**config.mk**
```make
export PLATFORM = ihp-sg13g2
export DESIGN_NAME = fib_word_serializer
export DESIGN_NICKNAME = d
export VERILOG_FILES = /design/src/rtl/fib_word_serializer.sv
export SDC_FILE = /design/constraint.sdc
export NUM_CORES = 1
export LEC_CHECK = 0
export BUFFER_PORTS_ARGS = -buffer_cell sg13g2_buf_2
export CORE_MARGIN = 20
export CORE_UTILIZATION = 55
export CTS_CLUSTER_SIZE = 4
export DETAILED_ROUTE_END_ITERATION = 12
export MAX_ROUTING_LAYER = Metal4
export PLACE_DENSITY = 0.81
export SLEW_MARGIN = 20
export SYNTH_ARGS = -nofsm -noshare
export SYNTH_HDL_FRONTEND = slang
export SYNTH_SLANG_ARGS = --single-unit
```
**constraint.sdc**
```tcl
create_clock -name clk -period 1.3 [get_ports clk]
set_input_delay 0.065 -clock clk [delete_from_list [all_inputs] [get_ports clk]]
set_output_delay 0.065 -clock clk [all_outputs]
set_load 0.01 [all_outputs]
```
**src/rtl/fib_word_serializer.sv**
```systemverilog
// Parallel-to-serial transmitter for Fibonacci result words: LSB first, one bit per clk.
// Bit0 appears the cycle after the accepting edge; hold freezes shifting; load_ready is combinational.
module fib_word_serializer #(
    parameter int WIDTH = 16,
    parameter int CW    = 5
) (
    input  logic             clk,
    input  logic             CLR,
    input  logic             load_valid,
    output logic             load_ready,
    input  logic [WIDTH-1:0] data_in,
    input  logic             hold,
    output logic             sout,
    output logic             sout_valid,
    output logic             sout_last,
    output logic             busy
);

    typedef enum logic {
        IDLE,
        SHIFT
    } state_t;

    localparam logic [CW-1:0] LAST_IDX = CW'(WIDTH - 1);

    state_t           state_q;
    logic [WIDTH-1:0] shreg_q;
    logic [WIDTH-1:0] shreg_d;
    logic [CW-1:0]    cnt_q;
    logic [CW-1:0]    cnt_d;
    logic             sout_q;
    logic             vld_q;
    logic             last_q;
    logic             rdy_en_q;
    logic             accept;

    assign shreg_d = shreg_q >> 1;
    assign cnt_d   = cnt_q + CW'(1);

    // rdy_en_q keeps load_ready low until the first edge after CLR releases.
    assign load_ready = rdy_en_q &
                        ((state_q == IDLE) | ((state_q == SHIFT) & last_q & ~hold));
    assign accept     = load_valid & load_ready;

    always_ff @(posedge clk or posedge CLR) begin
        if (CLR) begin
            state_q  <= IDLE;
            shreg_q  <= '0;
            cnt_q    <= '0;
            sout_q   <= 1'b0;
            vld_q    <= 1'b0;
            last_q   <= 1'b0;
            rdy_en_q <= 1'b0;
        end else begin
            rdy_en_q <= 1'b1;
            case (state_q)
                IDLE: begin
                    if (accept) begin
                        state_q <= SHIFT;
                        shreg_q <= data_in;
                        cnt_q   <= '0;
                        sout_q  <= data_in[0];
                        vld_q   <= 1'b1;
                        last_q  <= 1'b0;
                    end
                end
                SHIFT: begin
                    if (!hold) begin
                        if (cnt_q == LAST_IDX) begin
                            if (accept) begin
                                shreg_q <= data_in;
                                cnt_q   <= '0;
                                sout_q  <= data_in[0];
                                last_q  <= 1'b0;
                            end else begin
                                state_q <= IDLE;
                                shreg_q <= '0;
                                cnt_q   <= '0;
                                sout_q  <= 1'b0;
                                vld_q   <= 1'b0;
                                last_q  <= 1'b0;
                            end
                        end else begin
                            shreg_q <= shreg_d;
                            cnt_q   <= cnt_d;
                            sout_q  <= shreg_d[0];
                            last_q  <= (cnt_d == LAST_IDX);
                        end
                    end
                end
                default: state_q <= IDLE;
            endcase
        end
    end

    assign sout       = sout_q;
    assign sout_valid = vld_q;
    assign sout_last  = last_q;
    assign busy       = (state_q == SHIFT);

endmodule

```
==> impl_metrics.sql, run 1 <==
INSERT INTO impl_metrics (metric_group, metric, value, unit) VALUES
('synth', 'synth_area_per_cell', '16.54', 'um^2'),
('clock_network', 'clock-sinks', '25', ''),
('detailed_routing', 'wire_per_inst', '22.01', 'um'),
('place', 'dp_hpwl', '3057', 'um'),
('detailed_routing', 'via_count_of_the_routed_design', '1016', ''),
('clock_network', 'insertion_delay', '0.21', 'ns'),
('setup_path', 'cp-start-kind', 'register', ''),
('setup_path', 'r2r-start', 'cnt_q[0]$_DFFE_PP0P_', ''),
('timing', 'setup-tns-final', '0', 'ns'),
('place', 'postPlaceCellArea', '2497', 'um^2'),
('timing', 'finalHoldViolations', '0', ''),
('synth', 'post_synthesis_net_count', '158', ''),
('global_route', 'globalRouteTotalUtil', '7.563', '%'),
('final_layout', 'fraction_of_final_layout_cells_with_drive_strength_greater_than_1', '19.21', '%'),
('place', 'place.port_buffers', '24', ''),
('setup_path', 'timing.rr.end', 'shreg_q[10]$_DFFE_PP0P_', ''),
('timing', 'number_of_pins_with_negative_max_slew_slack_in_the_final_report', '0', ''),
('die', 'tapcell_count', '0', ''),
('timing', 'clock_skew', '0.001821', 'ns'),
('detailed_routing', 'route.top_layer_used', 'Metal4', ''),
('synth', 'yosys_most_used_dff', 'dfrbpq_1', ''),
('min_path', 'min_path_type', 'in2reg', ''),
('die', 'boundaryPins', '25', ''),
('setup_path', 'worst_ep_required_time', '1.37', 'ns'),
('timing', 'max_freq', '872.9', 'MHz'),
('pwr', 'ir_worst_vdd', '5.501', 'mV'),
('clock_network', 'number_of_cells_upsized_or_downsized_after_cts', '0', ''),
('setup_path', 'cp-startpoint', 'cnt_q[0]$_DFFE_PP0P_', ''),
('global_route', 'first_global_vias', '1080', ''),
('detailed_routing', 'total_length_of_routed_metal4_wires', '55', 'um'),
('setup_path', 'worstRegToRegCells', '5', ''),
('final_layout', 'area_delta_synth_final', '12.08', '%'),
('global_route', 'grt_antenna_before_repair', '0', ''),
('die', 'rows', '16', ''),
('job', 'cap_violations', '0', ''),
('clock_network', 'clock_tree_from_tritoncts', 'done', ''),
('detailed_routing', 'wirelength_metal2', '2227', 'um'),
('die', 'initial_core_util', '59.12', '%'),
('place', 'final_weighted_congestion_in_routability_driven_placement', '0.6231', ''),
('synth', 'synthesized_netlist_cell_count', '138', ''),
('detailed_routing', 'avgViaCountPerCell', '5.740', ''),
('timing', 'worstMarginPinSlew', '0.2352', 'ns'),
('setup_path', 'register_to_register_setup_slack', '0.15', 'ns'),
('die', 'die-width', '104.4', 'um'),
('detailed_routing', 'detail_route.iter0.violations', '59', ''),
('timing', 'grt_setup_unrepaired', 'false', ''),
('die', 'core_area', '3861', 'um^2'),
('synth', 'post_synth_instance_area', '2283', 'um^2'),
('setup_path', 'cp_max_fo', '8', ''),
('synth', 'synth.most_common_cell', 'dfrbpq_1', ''),
('setup_path', 'critPathArrivalTime', '1.22', 'ns'),
('die', 'design.die.area', '10900', 'um^2'),
('detailed_routing', 'detail-route-antenna-nets', '0', ''),
('timing', 'final_min_period_over_clock_period', '88.13', '%'),
('synth', 'synth.lib_cells_used.distinct', '22', ''),
('synth', 'synth.largest_area_cell', 'dfrbpq_1', ''),
('clock_network', 'number_of_levels_the_h_tree_was_split_into', '2', ''),
('outcome', 'run_status', 'finished clean', ''),
('final_layout', 'final_area', '2558', 'um^2'),
('global_route', 'grt_remaining_overflow', '0', ''),
('global_route', 'grt_first_pass_wirelength', '6328', 'um'),
('clock_network', 'cts_max_path_buffers', '2', ''),
('timing', 'finalWorstPathRequiredPeriod', '1.146', 'ns'),
('pwr', 'power-per-cell-area', '890.3', 'nW/um^2'),
('min_path', 'origin_of_the_worst_min_delay_path', 'data_in[6]', ''),
('setup_path', 'timing.critical_path.to_type', 'register', ''),
('global_route', 'largest_net_degree_at_the_start_of_global_routing', '9', ''),
('timing', 'drv_fanout', '0', ''),
('detailed_routing', 'route.metal3.wl', '1613', 'um'),
('setup_path', 'type_of_the_setup_path_with_the_least_slack', 'reg2reg', ''),
('clock_network', 'cts.hold.buffers_added', '0', '');
==> layer usage <==
layer   GRT usage, %  vias up
Metal1             -      556
Metal5             -        -
Metal2         14.80      452
Metal4             0        0
Metal3         7.803        8
==> state kept, by name, indices dropped and copies added (netlist names) <==
name and count:
rdy_en_q 1, sout_valid 1, cnt_q 5, sout_last 1
shreg_q 15, busy 1, sout 1
==> cell type report <==
type | count | area, um^2
clock inverter | 3 | 16.33
sequential | 25 | 1225
timing repair buffer | 37 | 312.1
clock buffer | 5 | 45.36
multi-input combinational | 85 | 832.8
fill | 216 | 1303
inverter | 21 | 119.8
tie | 1 | 7.258
==> report_power, final <==
| group | internal (mW) | switching [mW] |
|---|---|---|
| clock | 0.0843 | 0.162 |
| combinational | 0.239 | 0.262 |
| sequential | 1.41 | 0.123 |
| total | 1.73 | 0.547 |
==> worst max-delay path, cell delays in order (launching register included) <==
cell      delay [ns]
dfrbpq_1        0.24
nor2b_2         0.18
and4_1          0.17
o21ai_1         0.12
buf_1           0.18
o21ai_1         0.12
==> per-stage QoR <==
step                setup WS [ns]  utilization [%]  total power [mW]  std cells  hold slack, ns
global route              0.08152            66.26             2.386        177        0.008836
CTS                        0.1625            66.26             2.284        177         0.01975
detailed placement         0.1683            64.66             2.053        169          0.2495
floorplan                  0.3630                -             1.893        138          0.1747
global placement           0.2739            64.66             2.015        169          0.2391
finish                     0.1544            66.26             2.278        177         0.02789
==> worst max path at each step <==
stage	to	slack, ns	cells after the start
2_1_floorplan	shreg_q[14]$_DFFE_PP0P_	0.36	6
3_3_place_gp	shreg_q[5]$_DFFE_PP0P_	0.27	5
3_5_place_dp	shreg_q[5]$_DFFE_PP0P_	0.17	5
4_1_cts	shreg_q[10]$_DFFE_PP0P_	0.16	5
5_1_grt	shreg_q[5]$_DFFE_PP0P_	0.08	5
6_report	shreg_q[10]$_DFFE_PP0P_	0.15	5
==> cell families after synthesis <==
group,share of synthesized area (%)
DFF,53.67
and+or+nand+nor,16.14
other,0.3180
AOI/OAI and AO/OA,18.42
buffers and inverters,9.541
xor gates and xnor gates,1.908
==> placed cells by master, fill, tap and decap left out, drive strengths merged <==
master / Yosys / final
a21o: 1 / 1
a21oi: 3 / 3
a22oi: 15 / 15
and2: 18 / 18
and4: 1 / 1
buf: 6 / 42
dfrbpq: 25 / 25
inv: 21 / 24
nand2: 6 / 6
nand2b: 1 / 1
nand3: 7 / 7
nand3b: 1 / 1
nor2b: 4 / 4
nor4: 1 / 1
o21ai: 24 / 24
tiehi: 1 / 1
xnor2: 2 / 2
xor2: 1 / 1
Note: power is estimated with default switching activity, not from simulation.
==> inputs of run 2 (changes only) <==
--- a/config.mk
+++ b/config.mk
@@ -12,5 +12,5 @@
 export DETAILED_ROUTE_END_ITERATION = 12
 export MAX_ROUTING_LAYER = Metal4
-export PLACE_DENSITY = 0.81
+export PLACE_DENSITY_LB_ADDON = 0.15
 export SLEW_MARGIN = 20
 export SYNTH_ARGS = -nofsm -noshare
==> constraint.sdc (replaced) <==
create_clock -name clk -period 1.3 [get_ports clk]
set_input_delay 0.195 -clock clk [delete_from_list [all_inputs] [get_ports clk]]
set_output_delay 0.195 -clock clk [all_outputs]
set_load 0.01 [all_outputs]
==> impl_metrics.sql, run 2 (synthesis results as in run 1) <==
INSERT INTO impl_metrics (metric_group, metric, value, unit) VALUES
('final_layout', 'layout.cells.most_common_list', 'buf_2 (29), dfrbpq_1 (25), o21ai_1 (24)', ''),
('final_layout', 'design.final.nets', '196', ''),
('setup_path', 'worst_ep_required_time', '1.38', 'ns'),
('timing', 'finalHoldViolations', '0', ''),
('final_layout', 'layout_commonest_cell', 'buf_2', ''),
('timing', 'finalWorstPathRequiredPeriod', '1.075', 'ns'),
('detailed_routing', 'detail_route.iter0.violations', '50', ''),
('timing', 'grt_setup_unrepaired', 'false', ''),
('setup_path', 'cp_max_fo', '8', ''),
('global_route', 'grt_remaining_overflow', '0', ''),
('final_layout', 'layout_top_registers', 'shreg_q (15), cnt_q (5)', ''),
('timing', 'max-slew-margin-rel', '90.95', '%'),
('global_route', 'grt_first_pass_wirelength', '6242', 'um'),
('setup_path', 'type_of_the_setup_path_with_the_least_slack', 'reg2reg', ''),
('clock_network', 'clock-sinks', '25', ''),
('timing', 'setup-tns-final', '0', 'ns'),
('die', 'tapcell_count', '0', ''),
('clock_network', 'insertion_delay', '0.21', 'ns'),
('timing', 'worstMarginPinSlew', '0.2270', 'ns'),
('global_route', 'largest_net_degree_at_the_start_of_global_routing', '9', ''),
('clock_network', 'cts_max_path_buffers', '2', ''),
('global_route', 'globalRouteTotalUtil', '7.455', '%'),
('die', 'die-width', '104.4', 'um'),
('die', 'die_height', '104.4', 'um'),
('global_route', 'first_global_vias', '1051', ''),
('die', 'design.die.area', '10900', 'um^2'),
('setup_path', 'critPathBufInv', '1', ''),
('detailed_routing', 'route.detailed.drc', '0', ''),
('place', 'final_weighted_congestion_in_routability_driven_placement', '0.6029', ''),
('clock_network', 'number_of_cells_upsized_or_downsized_after_cts', '0', ''),
('place', 'place_worst_setup_slack', '0.2583', 'ns'),
('timing', 'setup_slack', '0.2246', 'ns'),
('timing', 'clock_skew', '0.007091', 'ns'),
('final_layout', 'antenna_diode_count', '0', ''),
('final_layout', 'area_delta_synth_final', '12.08', '%'),
('clock_network', 'number_of_levels_the_h_tree_was_split_into', '2', ''),
('pwr', 'power.leakage', '93.64', 'nW'),
('clock_network', 'clock_tree_from_tritoncts', 'done', ''),
('min_path', 'min_path_type', 'in2reg', ''),
('clock_network', 'cts.hold.buffers_added', '0', ''),
('job', 'cap_violations', '0', ''),
('final_layout', 'largest-register', 'shreg_q', ''),
('timing', 'setup_viol', '0', ''),
('outcome', 'run_status', 'finished clean', ''),
('final_layout', 'nFillCells', '206', ''),
('die', 'core_area', '3861', 'um^2'),
('die', 'rows', '16', ''),
('place', 'dp_hpwl', '2937', 'um'),
('setup_path', 'cp-start-kind', 'register', ''),
('detailed_routing', 'avgViaCountPerCell', '5.593', ''),
('timing', 'final_min_period_over_clock_period', '82.73', '%'),
('detailed_routing', 'detail_route.first_pass.iterations', '4', ''),
('setup_path', 'crit_chain', 'nor2b_2 > and4_1 > o21ai_1 > buf_1 > o21ai_1', ''),
('setup_path', 'most_common_cell_type_on_the_critical_path', 'o21ai_1', ''),
('detailed_routing', 'routed_wl', '3764', 'um'),
('pwr', 'power-per-cell-area', '883.3', 'nW/um^2'),
('detailed_routing', 'detail-route-antenna-nets', '0', ''),
('timing', 'number_of_pins_with_negative_max_slew_slack_in_the_final_report', '0', ''),
('setup_path', 'critPathArrivalTime', '1.15', 'ns'),
('timing', 'max_freq', '929.9', 'MHz'),
('place', 'place.port_buffers', '24', ''),
('die', 'initial_core_util', '59.12', '%'),
('global_route', 'grt_antenna_before_repair', '0', ''),
('clock_network', 'postCtsSetupRepairBufs', '0', ''),
('clock_network', 'clkTransAtPathRegs', '0.07', 'ns'),
('setup_path', 'critical-path-top-delay-family', 'simple AND/OR/NAND/NOR gates', ''),
('final_layout', 'largest_register_ff_count', '15', ''),
('final_layout', 'fraction_of_final_layout_cells_with_drive_strength_greater_than_1', '19.21', '%'),
('setup_path', 'timing.critical_path.to_type', 'register', ''),
('detailed_routing', 'wire_per_inst', '21.27', 'um'),
('die', 'boundaryPins', '25', ''),
('setup_path', 'critical-path-max-stage-delay', '0.24', 'ns'),
('pwr', 'ir_worst_vdd', '6.198', 'mV'),
('timing', 'drv_fanout', '0', ''),
('clock_network', 'cts_buffers', '5', ''),
('detailed_routing', 'via_count_of_the_routed_design', '990', ''),
('clock_network', 'cts-root-buf', 'buf_2', ''),
('setup_path', 'worst_path_max_delay_cell', 'dfrbpq_1', '');
==> run 2: area by class of cell <==
type,instances,area (um^2),area share [%]
sequential,25,1225,47.87
multi-input combinational,85,832.8,32.55
timing repair buffer,37,312.1,12.20
inverter,21,119.8,4.681
clock buffer,5,45.36,1.773
clock inverter,3,16.33,0.6383
tie,1,7.258,0.2837
==> run 2: metrics by stage <==
step	total power [mW]	std cells	utilization (%)	hold slack (ns)	cell area (um^2)
after detailed placement	2.040	169	64.66	0.2754	2497
after global routing	2.384	177	66.26	0.1427	2558
after CTS	2.271	177	66.26	0.1455	2558
after floorplan	1.893	138	-	0.2581	2283
final	2.260	177	66.26	0.1527	2558
after global placement	2.020	169	64.66	0.2676	2497
==> run 2: per-layer routing <==
metal / up-vias / wire (um) / track usage (%)
Metal4: 0 / 103 / 0.3622
Metal5: - / 0 / -
Metal3: 18 / 1572 / 8.071
Metal2: 415 / 2088 / 13.72
Metal1: 557 / - / -
==> run 2: worst min-delay path, stage by stage <==
cell and delay (ns):
buf_2 0.06, inv_1 0.03, o21ai_1 0.05
==> run 2: final timing paths <==
kind | slack (ns) | start | endpoint | depth (start not counted)
setup / recovery | 0.22 | cnt_q[0]$_DFFE_PP0P_ | shreg_q[3]$_DFFE_PP0P_ | 5
hold / removal | 0.15 | data_in[1] | shreg_q[1]$_DFFE_PP0P_ | 3
setup reg to reg | 0.22 | cnt_q[0]$_DFFE_PP0P_ | shreg_q[3]$_DFFE_PP0P_ | 5
hold reg to reg | 0.29 | shreg_q[15]$_DFFE_PP0P_ | shreg_q[15]$_DFFE_PP0P_ | 2
max in group asynchronous | 0.69 | CLR | shreg_q[12]$_DFFE_PP0P_ | 3
min in group asynchronous | 0.31 | CLR | sout_valid$_DFFE_PP0P_ | 2
==> run 2: where the power goes <==
part           switching (mW)  internal [mW]
Combinational           0.254          0.239
Sequential              0.117           1.41
Clock                   0.158         0.0842
==> inputs of run 3 (changes only) <==
Settings changed: CORE_UTILIZATION 55 to 49.
Clock period 1.3 ns to 0.93 ns, I/O delays scaled along.
==> impl_metrics.sql, run 3 (synthesis results as in run 1) <==
INSERT INTO impl_metrics (metric_group, metric, value, unit) VALUES
('die', 'tapcell_count', '0', ''),
('timing', 'finalWorstPathRequiredPeriod', '0.9476', 'ns'),
('pwr', 'finalPower', '3.328', 'mW'),
('die', 'boundaryPins', '25', ''),
('die', 'rows', '17', ''),
('detailed_routing', 'wire_per_inst', '22.15', 'um'),
('final_layout', 'largest_register_ff_count', '15', ''),
('final_layout', 'antenna_diode_count', '0', ''),
('min_path', 'min_path_type', 'in2reg', ''),
('setup_path', 'most_common_cell_type_on_the_critical_path', 'o21ai_1', ''),
('setup_path', 'cp-start-kind', 'register', ''),
('place', 'postPlaceCellArea', '2622', 'um^2'),
('die', 'design.die.area', '11720', 'um^2'),
('final_layout', 'area_delta_synth_final', '19.48', '%'),
('final_layout', 'final_area', '2727', 'um^2'),
('setup_path', 'critPathBufInv', '1', ''),
('detailed_routing', 'via_count_of_the_routed_design', '1077', ''),
('final_layout', 'layout_commonest_cell', 'buf_2', ''),
('pwr', 'power-per-cell-area', '1221', 'nW/um^2'),
('place', 'final_weighted_congestion_in_routability_driven_placement', '0.6300', ''),
('final_layout', 'nFillCells', '245', ''),
('global_route', 'first_global_vias', '1099', ''),
('timing', 'max-slew-margin-rel', '92.88', '%'),
('clock_network', 'clock_tree_from_tritoncts', 'done', ''),
('die', 'core_area', '4349', 'um^2'),
('timing', 'grt_setup_unrepaired', 'true', ''),
('global_route', 'grt_remaining_overflow', '0', ''),
('outcome', 'run_status', 'finished, violations left', ''),
('pwr', 'ir_worst_vdd', '12.10', 'mV'),
('timing', 'finalHoldViolations', '0', ''),
('timing', 'number_of_pins_with_negative_max_slew_slack_in_the_final_report', '0', ''),
('setup_path', 'timing.critical_path.to_type', 'register', ''),
('pwr', 'power.leakage', '114.5', 'nW'),
('detailed_routing', 'detail-route-antenna-nets', '0', ''),
('place', 'place.port_buffers', '24', ''),
('clock_network', 'cts-root-buf', 'buf_2', ''),
('timing', 'fin_hold_ws', '0.09035', 'ns'),
('die', 'initial_core_util', '52.48', '%'),
('die', 'die-width', '108.3', 'um'),
('detailed_routing', 'detail_route.iter0.violations', '52', ''),
('timing', 'clock_skew', '0.004280', 'ns'),
('timing', 'setup_slack', '-0.01765', 'ns'),
('detailed_routing', 'routed_wl', '4164', 'um'),
('detailed_routing', 'avgViaCountPerCell', '5.729', ''),
('clock_network', 'clock-sinks', '25', ''),
('timing', 'setup_viol', '5', ''),
('setup_path', 'type_of_the_setup_path_with_the_least_slack', 'reg2reg', ''),
('timing', 'worstMarginPinSlew', '0.1785', 'ns'),
('place', 'place_worst_setup_slack', '-0.02096', 'ns'),
('setup_path', 'critPathArrivalTime', '1.03', 'ns'),
('timing', 'final_min_period_over_clock_period', '101.9', '%'),
('job', 'cap_violations', '0', ''),
('timing', 'setup-tns-final', '-0.04241', 'ns'),
('timing', 'max_freq', '1055', 'MHz'),
('setup_path', 'crit_chain', 'nor2b_2 > and4_1 > o21ai_1 > buf_4 > o21ai_1', ''),
('setup_path', 'worst_ep_required_time', '1.02', 'ns'),
('setup_path', 'cp_max_fo', '8', ''),
('setup_path', 'critical-path-top-delay-family', 'simple AND/OR/NAND/NOR gates', ''),
('clock_network', 'cts_buffers', '5', ''),
('final_layout', 'design.final.nets', '207', ''),
('global_route', 'largest_net_degree_at_the_start_of_global_routing', '9', ''),
('setup_path', 'critical-path-max-stage-delay', '0.21', 'ns'),
('final_layout', 'layout.cells.most_common_list', 'buf_2 (32), o21ai_1 (24), inv_1 (23), dfrbpq_1 (23), and2_1 (17)', ''),
('clock_network', 'insertion_delay', '0.21', 'ns'),
('outcome', 'violated_checks', 'setup timing', ''),
('place', 'dp_hpwl', '3195', 'um'),
('final_layout', 'fraction_of_final_layout_cells_with_drive_strength_greater_than_1', '25.00', '%'),
('global_route', 'globalRouteTotalUtil', '7.164', '%'),
('clock_network', 'clkTransAtPathRegs', '0.08', 'ns'),
('setup_path', 'worst_path_max_delay_cell', 'dfrbpq_1', ''),
('clock_network', 'number_of_levels_the_h_tree_was_split_into', '2', ''),
('die', 'die_height', '108.3', 'um'),
('clock_network', 'cts_max_path_buffers', '2', ''),
('detailed_routing', 'detail_route.first_pass.iterations', '4', ''),
('final_layout', 'largest-register', 'shreg_q', ''),
('timing', 'drv_fanout', '0', ''),
('final_layout', 'layout_top_registers', 'shreg_q (15), cnt_q (5)', ''),
('global_route', 'grt_first_pass_wirelength', '6544', 'um'),
('detailed_routing', 'route.detailed.drc', '0', ''),
('global_route', 'grt_antenna_before_repair', '0', '');
[run 3: cell types whose count changed in the layout (fill, tap and decap cells not counted)]
cell	previous run	this run
buf_4	0	4
buf_2	29	32
buf_8	0	3
dfrbpq_1	25	23
dfrbpq_2	0	2
and2_1	18	17
and2_2	0	1
buf_1	13	14
[run 3: layout make-up]
type                            count  area (um^2)  share of cell area [%]
Timing Repair Buffer               48        475.4                   17.43
Clock inverter                      3        16.33                  0.5988
Multi-Input combinational cell     85        834.6                   30.61
Tie cell                            1        7.258                  0.2661
Inverter                           21        119.8                   4.391
Sequential cell                    25         1228                   45.04
Clock buffer                        5        45.36                   1.663
[run 3: repair_timing]
item / in CTS / in global routing
hold buffers: 0 / 0
pin swaps: 1 / 4
resized for setup: 1 / 5
endpoints found under the setup margin: 16 / 18
setup buffers: 1 / 2
[run 3: per-stage QoR]
stage,util (%),cells
2_1_floorplan,-,138
3_3_place_gp,60.28,177
3_5_place_dp,60.28,177
4_1_cts,61.99,186
5_1_grt,62.70,188
6_report,62.70,188
[run 3: layer usage]
layer	global-route usage, %	wire length [um]	part of all wire, %
Metal2	13.19	2289	55
Metal3	8.008	1781	43
Metal4	0	92	2.2
Metal5	-	0	0
[run 3: path summary, 6_finish.rpt]
check / start / endpoint / slack, ns / depth (start not counted)
max: cnt_q[3]$_DFFE_PP0P_ / shreg_q[5]$_DFFE_PP0P_ / -0.02 / 5
min: data_in[7] / shreg_q[7]$_DFFE_PP0P_ / 0.09 / 3
max reg2reg: cnt_q[3]$_DFFE_PP0P_ / shreg_q[5]$_DFFE_PP0P_ / -0.02 / 5
min reg2reg: cnt_q[4]$_DFFE_PP0P_ / cnt_q[4]$_DFFE_PP0P_ / 0.29 / 2
max in group asynchronous: CLR / shreg_q[9]$_DFFE_PP0P_ / 0.46 / 3
min in group asynchronous: CLR / shreg_q[14]$_DFFE_PP0P_ / 0.27 / 2
[run 3: power by group]
group | total [mW] | switching [mW] | internal [mW]
sequential | 2.11 | 0.134 | 1.97
combinational | 0.870 | 0.436 | 0.434
clock | 0.354 | 0.236 | 0.118
total | 3.33 | 0.805 | 2.52
[run 3: worst min-delay path: stages]
cell and delay (ns):
buf_2 0.06, inv_1 0.03, o21ai_1 0.05
